File: src/rtl/hpu_pkg.sv
// rtl/hpu_pkg.sv - shared execution-pipeline sizing for exe_ctrl and out_ctrl
package hpu_pkg;

  localparam int HPU_DW    = 32;
  localparam int HPU_ROWS  = 4;
  localparam int HPU_DEPTH = 2;

  // Row counter width; kept here so exe_ctrl and out_ctrl agree on the i-loop size.
  localparam int HPU_ROW_W = (HPU_ROWS > 1) ? $clog2(HPU_ROWS) : 1;

endpackage

File: src/rtl/fifo_sync.sv
// rtl/fifo_sync.sv - synchronous register-array FIFO with occupancy count
module fifo_sync
  import hpu_pkg::*;
#(
  parameter int DW    = HPU_DW,
  parameter int DEPTH = HPU_DEPTH,
  localparam int AW   = $clog2(DEPTH),
  localparam int CW   = $clog2(DEPTH + 1)
) (
  input  logic          clk,
  input  logic          rst,
  input  logic          push,
  input  logic          pop,
  input  logic [DW-1:0] wdata,
  output logic [DW-1:0] rdata,
  output logic [CW-1:0] count,
  output logic          full,
  output logic          empty
);

  logic [DW-1:0] mem [DEPTH];
  logic [AW-1:0] wptr;
  logic [AW-1:0] rptr;

  // Callers gate push against full themselves, so push here is always accepted.
  always_ff @(posedge clk) begin
    if (push) mem[wptr] <= wdata;
  end

  always_ff @(posedge clk) begin
    if (rst) begin
      wptr  <= '0;
      rptr  <= '0;
      count <= '0;
    end else begin
      if (push) wptr <= wptr + AW'(1);
      if (pop)  rptr <= rptr + AW'(1);
      count <= count + CW'(push) - CW'(pop);
    end
  end

  assign rdata = mem[rptr];
  assign full  = (count == CW'(DEPTH));
  assign empty = (count == '0);

endmodule

File: src/rtl/out_ctrl.sv
// rtl/out_ctrl.sv - row result buffer, credit back-pressure and batch completion
module out_ctrl
  import hpu_pkg::*;
#(
  parameter int DW    = HPU_DW,
  parameter int ROWS  = HPU_ROWS,
  parameter int DEPTH = HPU_DEPTH
) (
  input  logic          clk,
  input  logic          rst,
  input  logic          k_init,
  input  logic          k_fin,
  input  logic [DW-1:0] k_data,
  output logic          out_busy,
  output logic          out_fin,
  output logic          m_valid,
  input  logic          m_ready,
  output logic [DW-1:0] m_data,
  output logic          m_last,
  output logic          ovf
);

  localparam int CW = $clog2(DEPTH + 1);
  localparam int RW = (ROWS == HPU_ROWS) ? HPU_ROW_W : $clog2(ROWS);
  localparam logic [CW:0]   CREDITS  = (CW + 1)'(DEPTH);
  localparam logic [RW-1:0] LAST_ROW = RW'(ROWS - 1);

  logic [CW-1:0] count;
  logic [CW:0]   credit_use;
  logic [RW-1:0] row;
  logic          full;
  logic          empty;
  logic          push;
  logic          pop;
  logic          inflight;

  fifo_sync #(
    .DW    (DW),
    .DEPTH (DEPTH)
  ) u_fifo (
    .clk   (clk),
    .rst   (rst),
    .push  (push),
    .pop   (pop),
    .wdata (k_data),
    .rdata (m_data),
    .count (count),
    .full  (full),
    .empty (empty)
  );

  assign m_valid = !empty;
  assign pop     = m_valid & m_ready;
  assign push    = k_fin & (!full | pop);
  assign m_last  = m_valid & (row == LAST_ROW);

  // Registers only: upstream gates k_init on out_busy, so no input may reach it.
  assign credit_use = {1'b0, count} + {{CW{1'b0}}, inflight};
  assign out_busy   = (credit_use >= CREDITS);

  always_ff @(posedge clk) begin
    if (rst) begin
      inflight <= 1'b0;
      row      <= '0;
      out_fin  <= 1'b0;
      ovf      <= 1'b0;
    end else begin
      if (k_init)     inflight <= 1'b1;
      else if (k_fin) inflight <= 1'b0;
      if (pop) row <= (row == LAST_ROW) ? '0 : row + RW'(1);
      out_fin <= pop & m_last;
      if (k_fin & ((full & !pop) | !inflight)) ovf <= 1'b1;
    end
  end

endmodule

File: config.mk
export PLATFORM = asap7
export DESIGN_NAME = out_ctrl
export DESIGN_NICKNAME = d
export VERILOG_FILES = /design/src/rtl/hpu_pkg.sv /design/src/rtl/fifo_sync.sv /design/src/rtl/out_ctrl.sv
export SDC_FILE = /design/constraint.sdc
export NUM_CORES = 1
export LEC_CHECK = 0
export BUFFER_PORTS_ARGS = -buffer_cell BUFx3_ASAP7_75t_R
export CORE_MARGIN = 0.5
export CORE_UTILIZATION = 30
export CORNER = TC
export DETAILED_ROUTE_END_ITERATION = 10
export HOLD_SLACK_MARGIN = 8.0
export PLACE_DENSITY = 0.49
export SYNTH_ARGS = -nofsm -noshare
export SYNTH_HDL_FRONTEND = slang
export SYNTH_SLANG_ARGS = --single-unit
File: constraint.sdc
# times in ps, capacitances in fF
create_clock -name clk -period 445 [get_ports clk]
set_input_delay 44.5 -clock clk [delete_from_list [all_inputs] [get_ports clk]]
set_output_delay 44.5 -clock clk [all_outputs]
set_load 0.5 [all_outputs]
# After elaboration in Yosys (flattened, before gate mapping)
# Memories as Yosys holds them, arrays and structs flattened. A register that Yosys moved wholly into a read port is not among the register bits.
# Index checks and enable logic that the tools add are counted.
[classes]
add_sub_neg = 6
magnitude_cmp = 1
eq_ne = 2
mux = 7
n_bitwise = 8
n_reduce_logical = 6
[op_table]
columns = ["operator", "n"]
rows = [
  ["$and 1x1->1", 6],
  ["$mux 1", 6],
  ["$eq 2x2->1 const B", 2],
  ["$logic_not 1->1", 4],
  ["$add 2x1->3", 1],
  ["$ge 3x2->1 const B", 1],
  ["$add 1x1->1 const B", 2],
  ["$add 2x1->2", 1],
  ["$add 2x1->2 const B", 1],
  ["$logic_not 2->1", 1],
  ["$mux 2", 1],
  ["$or 1x1->1", 2],
  ["$reduce_bool 2->1", 1],
  ["$sub 2x1->2", 1],
]
[word_totals]
register_bits = 9
ramBits = 64
inputBits = 37
out_inout_bits = 37
word_cells = 38
memories = 1
[memory_table]
columns = ["name", "words", "width", "rd", "rd_clocked_by_memory_dff", "wr", "line_no", "text"]
rows = [
  ["u_fifo.mem", 2, 32, 1, 1, 1, "fifo_sync.sv:21", "logic [DW-1:0] mem [DEPTH];"],
]

# Longest topological paths before layout
# Gate-level depths: netlist (run 1).
[logic_depth]
ltp_word = 7
ltp_mapped = 7
ltp_nobuf = 4

# Modules after synthesis
# Synthesis (run 1) repeated with hierarchy kept, for this count alone.
[unflattened]
hier_cells = 368
hier_area_um2 = 47.400
[by_module_without_submodules]
columns = ["mod", "n_inst", "cells_each", "area_each_um2", "seq_area_each_um2"]
rows = [
  ["fifo_sync", 1, 337, 43.784, 20.120],
  ["out_ctrl", 1, 31, 3.616, 1.458],
]

# Worst setup path after synthesis (run 1)
# No wires, ideal clock.
[synth_timing]
path_kind = "register -> register"
startpoint = "register u_fifo.wptr"
endpoint = "register u_fifo.wptr"
setup_ps = 18.7
t_arrival_ps = 195.2
required_ps = 426.3
setup_slack_ps = 231.1
stages_incl_launch_ff = 7
path_buffers = 3
synth_period_minus_slack_ps = 213.9
path_cell_list = "DFFHQNx1 -> BUFx3 -> AND2x2 -> OA31x2 -> BUFx6f -> BUFx3 -> OA21x2"
[synth_between]
elab_chain_cells = 1
[synth_rtl]
columns = ["item", "line_no", "text"]
rows = [
  ["start, declared", "fifo_sync.sv:22", "logic [AW-1:0] wptr;"],
  ["start signal, assigned", "fifo_sync.sv:36", "if (push) wptr <= wptr + AW'(1);"],
  ["$add 1x1->1", "fifo_sync.sv:36", ""],
]
# Every way passes these cells.
# A chain may end at the register's enable or synchronous reset.

==> impl_summary.txt, run 1 <==
----------------------------------------------------
[Outcome]
  Result of the run ... finished, final reports clean

[Final layout]
  Antenna diode count ... 0
  Layout cell share with drive strength beyond 1 ... 49.7%
  Number of nets in the finished design ... around 500
  Relative area change from synthesis to final layout ... 23.5%
  Most common cell after layout, fill and taps aside ... BUFx3_ASAP7_75t_R
  Sequential standard cell area ... between 20 and 25 um^2
  Fill cell instance count of the final layout ... between 800 and 900
  Combined area of the multi-input logic cells ... about 22 um^2
  Number of non-filler instances in the completed layout ... 563
  Most used cells in the layout excluding fill and tap cells ... BUFx3_ASAP7_75t_R (76), DFFHQNx1_ASAP7_75t_R (73), OA21x2_ASAP7_75t_R (69)

[Placement]
  Post-DP HPWL ... around 570 um
  Setup WS pre-CTS ... roughly 160 ps
  Gp weighted congestion ... ~0.50
  Number of cells in the design after placement ... just over 500
  Buffers added on ports ... 73

[Floorplanning]
  Die outline area ... 185 um^2
  Starting density of the core ... between 30% and 40%
  Core region area ... 156 um^2
  Ports ... 74
  Die width ... 13.6 um
  Die Ht ... ~14 um
  Std-Cell Rows ... 46

[Critical path]
  Highest net fanout along the worst path ... 50
  Worst Setup Start Kind ... register
  Crit path DAT ... about 290 ps
  Cell depth of the worst flop-to-flop path ... 5
  Worst setup path category ... register to primary output
  Endpoint type of the worst setup path ... primary output
  Data required time of the worst path ... ~400 ps

[Global routing]
  Final global-route overflow total ... 0
  GRT busiest layer ... M2
  M2 track demand over resource ... between 10% and 20%
  M3 Resource Use GR ... 12.1%
  Pin count of the biggest net entering global routing ... 51
  Vias in the first global route ... ~3200
  Global routing usage on M4 ... under 10%
  Wire length of the first global-routing pass ... between 1000 and 1500 um
  Total routing resource utilization after global routing ... 6.39%

[Timing]
  Final worst-path cycle share ... about three quarters
  Final setup vio count ... 0
  Max transition margin ... between 60 and 70%
  Max-slew violation count ... 0
  Worst Tran Pin Value ... between 90 and 100 ps
  Final worst clock skew ... around 3.3 ps
  Post-route worst setup slack ... roughly 110 ps
  Count of endpoints failing hold in the final timing report ... 0
  Maximum clock rate ... ~3 GHz
  Unrepaired setup endpoints after global routing ... false
  Shortest clock period the worst path allows after layout ... about 330 ps
  Total negative slack ... 0 ps

[Job]
  Maxcap violations ... 0

[Clock network]
  Number of cells upsized or downsized after cts ... 0
  CTS clock-pin slew for the worst setup and hold paths ... ~23 ps
  Clk Tree Root Cell ... BUFx4_ASAP7_75t_R
  CTS tree ... done
  Maximum clock insertion buffer count ... 2
  Number of sinks driven by the clock tree ... 74
  Insertion delay to the later sink of the worst-skew pair ... 62 ps
  H-tree depth ... 3
  CTS buffer count ... 9

[Drt]
  Post-Route WL ... roughly 900 um
  Final routed wire length divided by cell count ... between 1.5 and 2 um
  M2 wire length ... around 390 um
  M4 Routed Length ... between 50 and 60 um
  ANT nets after route ... 0
  Iteration-0 DRC count of the detailed router ... 54
  Detailed-routing iteration count for the pre-antenna-repair pass ... 2
  Average via count per standard cell ... between 5 and 6
  Total number of vias ... 3251
  M3 WL ... slightly above 400 um
  Remaining design rule violation count ... 0

[Yosys]
  Post-synthesis net count ... between 400 and 500
  Yosys synthesis warning count ... 1
  Sequential share of the synthesized area ... a little under half
  Cell area after synthesis ... about 48 um^2
  FF+latch count, synth ... 74
  Number of instances in the synthesized netlist ... 368
  Syn Area/Cell ... around 0.13 um^2
  Netlist cell types ... 26

[Power and ir drop]
  Static power due to leakage ... approximately 0.05 uW
  Maximum VDD drop ... ~0.0018 V
  Overall power of the completed layout ... roughly 540 uW
  Power per unit of standard cell area ... 9180 mW/mm^2

[Worst hold path]
  Kind of path behind the tightest hold check ... input pin to register
  Hold path depth ... 3

----------------------------------------------------
[per-layer routing]
layer / vias to the layer above / share of wire, %
M1: 1388 / -
M2: 1685 / 43
M3: 122 / 46
M4: 56 / 6.1
M5: 0 / 4.6
M6: 0 / 0
M7: - / 0
[cell type report]
cell class / count / share of cell area (%)
clock buffer: 14 / 2.33
clock inverter: 2 / 0.248
inverter: 42 / 3.17
multi-input combinational: 225 / 36.8
sequential: 74 / 36.7
tap: 92 / 4.55
timing repair buffer: 114 / 16.2
[power by group]
group | switching [uW] | internal (uW) | total, uW
clock network | 67.0 | 52.8 | 120
logic | 59.8 | 95.5 | 155
registers | 18.6 | 247 | 266
total | 145 | 395 | 541
[stage by stage]
stage	hold WS [ps]	utilization (%)	instance area, um^2
after floorplan	40.2	-	47.7
after global placement	59.0	35.2	54.8
final	17.4	37.9	58.9
after CTS	13.5	37.9	58.9
after global routing	12.0	37.9	58.9
after detailed placement	58.5	35.2	54.8
[repair_timing]
| action | 4_1_cts | 5_1_grt |
|---|---|---|
| setup buffers | 0 | 0 |
| hold buffers | 36 | 0 |
| endpoints found under the hold margin | 35 | 0 |
[registers in the layout, indices dropped and copies added (netlist names), named ones only]
signal	flops
u_fifo.rptr	1
ovf	1
u_fifo.wptr	1
u_fifo.count	2
inflight	1
row	2
out_fin	1
u_fifo.mem	64
[synth_stat cells, drive strengths merged]
cell type	instances	area (um^2)
BUF	27	2.58
OAI21	1	0.117
XOR2	1	0.160
AND2	6	0.525
NAND2	34	2.97
NOR2	34	2.97
AO21	34	3.27
OR3	33	2.89
XNOR2	2	0.321
OA211	1	0.117
AO31	1	0.233
DFFHQN	74	21.6
OR4	1	0.102
OA21	69	7.04
AND3	4	0.350
AND4	1	0.102
INV	42	1.87
OA31	1	0.219
AOI211	1	0.175
AOI21	1	0.117
[critical path, cell delays in order, from the launching register on]
cell and delay, ps:
DFFHQNx2_ASAP7_75t_R 96, BUFx6f_ASAP7_75t_R 56, NAND2x1_ASAP7_75t_R 22, OA21x2_ASAP7_75t_R 24, BUFx3_ASAP7_75t_R 16
[cell families (layout without fill, tap and decap cells)]
kind of cell	count (synthesis)	count (layout)	share of synthesized area [%]
simple gates	113	113	20.8
flops	74	74	45.2
xor+xnor	3	3	1.01
buf+inv	69	172	9.32
compound gates	109	109	23.7
[path summary, 6_finish.rpt]
path,endpoint,slack [ps],start
worst min-delay path,u_fifo.mem[0][27]$_DFFE_PP_,17,k_data[27]
worst max-delay path,m_data[16],112,register
worst max register to register,u_fifo.mem[0][8]$_DFFE_PP_,152,u_fifo.count[0]$_SDFF_PP0_
worst min register to register,u_fifo.mem[1][29]$_DFFE_PP_,67,u_fifo.mem[1][29]$_DFFE_PP_
No activity file was read; power rests on OpenSTA's default activity.
==> run 2, diff against run 1 <==
Settings changed: PLACE_DENSITY 0.49 to 0.51.
Clock period 445 ps to 285 ps, I/O delays scaled along.
==> run 2 against run 1 <==
Against the previous run:
- register-to-register slack got worse by 110 ps
- largest power group unchanged
- clock power rose by 45%
- setup slack worse by 96 ps
==> impl_summary.txt, run 2 (same netlist as run 1, synthesis figures left out) <==
----------------------------------------------------
[Power and ir drop]
  Maximum VDD drop ... 0.00283 V (+58%)
  Static power due to leakage ... 0.0519 uW (+6.3%)
  Overall power of the completed layout ... 843 uW (+56%)
  Power per unit of standard cell area ... 13600 mW/mm^2 (+49%)

[Drt]
  Average via count per standard cell ... 5.77 (about the same)
  M3 WL ... 418 um (+1.7%)
  Total number of vias ... 3468 (+6.7%)
  Highest metal layer with signal wires ... M5
  Final routed wire length divided by cell count ... 1.55 um (-2.7%)
  M2 wire length ... 414 um (+7.0%)
  Detailed-routing iteration count for the pre-antenna-repair pass ... 2 (unchanged)
  M4 Routed Length ... 64 um (+16%)
  Iteration-0 DRC count of the detailed router ... 27 (-50%)
  ANT nets after route ... 0 (unchanged)
  Post-Route WL ... 932 um (+3.9%)
  Remaining design rule violation count ... 0 (unchanged)

[Final layout]
  Post-route cell area ... 61.8 um^2 (+5.0%)
  Number of non-filler instances in the completed layout ... 601 (+6.7%)
  Relative area change from synthesis to final layout ... 29.6%
  Largest regs ... u_fifo.mem: 64 flops, row: 2 flops, u_fifo.count: 2 flops
  Top register by number of flip-flops ... u_fifo.mem
  Number of nets in the finished design ... 544 (+8.2%)
  Most used cells in the layout excluding fill and tap cells ... BUFx3_ASAP7_75t_R (79), BUFx2_ASAP7_75t_R (75), DFFHQNx1_ASAP7_75t_R (73)
  Antenna diode count ... 0 (unchanged)
  Fill cell instance count of the final layout ... 812 (-1.8%)
  Layout cell share with drive strength beyond 1 ... 53.4% (+3.8 points)
  Flip-flop count of the largest register, all copies and words added ... 64 (unchanged)
  Most common cell after layout, fill and taps aside ... BUFx3_ASAP7_75t_R

[Clock network]
  CTS tree ... done
  Insertion delay to the later sink of the worst-skew pair ... 62 ps (about the same)
  Number of setup buffers added after CTS ... 0 (unchanged)
  H-tree depth ... 3 (unchanged)
  Clk Tree Root Cell ... BUFx4_ASAP7_75t_R
  CTS clock-pin slew for the worst setup and hold paths ... 21 ps (about the same)
  CTS buffer count ... 9 (unchanged)
  Maximum clock insertion buffer count ... 2 (unchanged)
  Number of sinks driven by the clock tree ... 74 (unchanged)

[Global routing]
  Pin count of the biggest net entering global routing ... 66 (+29%)
  Wire length of the first global-routing pass ... 1500 um (+2.3%)
  Vias in the first global route ... 3317 (+2.6%)
  Total routing resource utilization after global routing ... 6.54% (+0.15 points)
  Final global-route overflow total ... 0 (unchanged)

[Timing]
  Max-slew violation count ... 0 (unchanged)
  Max transition margin ... 68.1% (-1.7 points)
  Unrepaired setup endpoints after global routing ... false
  Final worst-path cycle share ... between 90 and 100%
  Final setup vio count ... 0 (unchanged)
  Worst Tran Pin Value ... 102 ps (+5.44 ps)
  Count of endpoints failing hold in the final timing report ... 0 (unchanged)
  Total negative slack ... 0 ps (unchanged)
  Shortest clock period the worst path allows after layout ... about 270 ps
  Maximum clock rate ... around 3.7 GHz
  Final worst clock skew ... 4.09 ps (+0.750 ps)

[Floorplanning]
  Starting density of the core ... 30.7% (unchanged)
  Ports ... 74 (unchanged)
  Die Ht ... 13.6 um (unchanged)
  Die outline area ... 185 um^2 (unchanged)
  Std-Cell Rows ... 46 (unchanged)
  Die width ... 13.6 um (unchanged)
  Core region area ... 156 um^2 (unchanged)

[Worst hold path]
  Kind of path behind the tightest hold check ... input pin to register
  Min-Delay Endpoint ... u_fifo.mem[0][28]$_DFFE_PP_
  Hold path depth ... 4 (+1)
  Hold path startpoint ... k_data[28]

[Job]
  Maxcap violations ... 0 (unchanged)

[Critical path]
  Worst setup path category ... register to primary output
  Reg2Reg Capture Point ... u_fifo.mem[0][18]$_DFFE_PP_
  Crit path DAT ... 240 ps (-48 ps)
  Cell depth of the worst flop-to-flop path ... 6 (+1)
  Delay contributed by the slowest stage of the critical path ... 62 ps (-34 ps)
  Critical path, cell by cell ... BUFx5 -> NAND2x1 -> OA21x2 -> BUFx3
  Endpoint type of the worst setup path ... primary output
  Data required time of the worst path ... 257 ps (-144 ps)
  Highest net fanout along the worst path ... 37 (-26%)
  Slowest stage cell, crit path ... DFFHQNx2_ASAP7_75t_R
  Worst flop-to-flop path startpoint ... u_fifo.count[0]$_SDFF_PP0_
  Worst Setup Start Kind ... register
  R2R Setup Slk ... 47 ps (-106 ps)

[Placement]
  Post-DP HPWL ... 571 um (+0.63%)
  Number of cells in the design after placement ... 515 (+0.78%)
  Gp weighted congestion ... 0.514 (+1.9%)
  Area after detailed placement ... 55.2 um^2 (+0.75%)
  Buffers added on ports ... 73 (unchanged)

[Outcome]
  Result of the run ... finished, final reports clean

----------------------------------------------------
-- run 2: final cells by class --
cell class | instances | area (um^2) | share of cell area [%]
Multi-Input combinational cell | 225 | 21.7 | 35.1
Sequential cell | 74 | 21.6 | 34.9
Timing Repair Buffer | 155 | 12.7 | 20.5
Tap cell | 92 | 2.68 | 4.34
Inverter | 42 | 1.87 | 3.02
Clock buffer | 13 | 1.30 | 2.10
-- run 2: power by group --
group / total, uW / internal (uW) / switching, uW
registers: 412 / 386 / 26.0
clock network: 174 / 76.5 / 97.1
logic: 257 / 158 / 99.6
total: 843 / 620 / 223
-- run 2: worst max-delay path: cells and delay by family (launching register included) --
family | cells | cell delay [ps]
buffers and inverters | 2 | 65
AO/OA/AOI/OAI | 1 | 25
flip-flops | 1 | 62
AND/OR/NAND/NOR | 1 | 21
-- run 2: per-stage QoR --
step	setup WS (ps)	util (%)	hold slack, ps
2_1_floorplan	71.1	-	24.2
3_3_place_gp	52.8	35.5	42.5
3_5_place_dp	50.8	35.5	42.9
4_1_cts	0.375	39.7	17.3
5_1_grt	3.26	39.7	15.4
6_report	16.9	39.7	20.5
-- run 2: per-layer routing --
metal,track usage (%),vias to the layer above
M7,0,-
M4,2.17,46
M5,2.51,0
M6,0,0
M3,12.3,135
M1,-,1467
M2,15.1,1820
-- run 2: worst max-delay path by stage --
stage / to / from / depth (start not counted)
6_report: m_data[7] / register / 4
5_1_grt: m_data[10] / register / 4
4_1_cts: m_data[10] / register / 4
3_5_place_dp: u_fifo.mem[1][15]$_DFFE_PP_ / m_ready / 6
3_3_place_gp: u_fifo.mem[1][28]$_DFFE_PP_ / m_ready / 6
2_1_floorplan: u_fifo.wptr$_SDFFE_PP0P_ / u_fifo.wptr$_SDFFE_PP0P_ / 6
-- run 2: repair_timing --
action	in CTS	in global routing
resized for setup	0	3
hold buffers	73	0
setup endpoints to repair	0	18
hold endpoints to repair	65	0
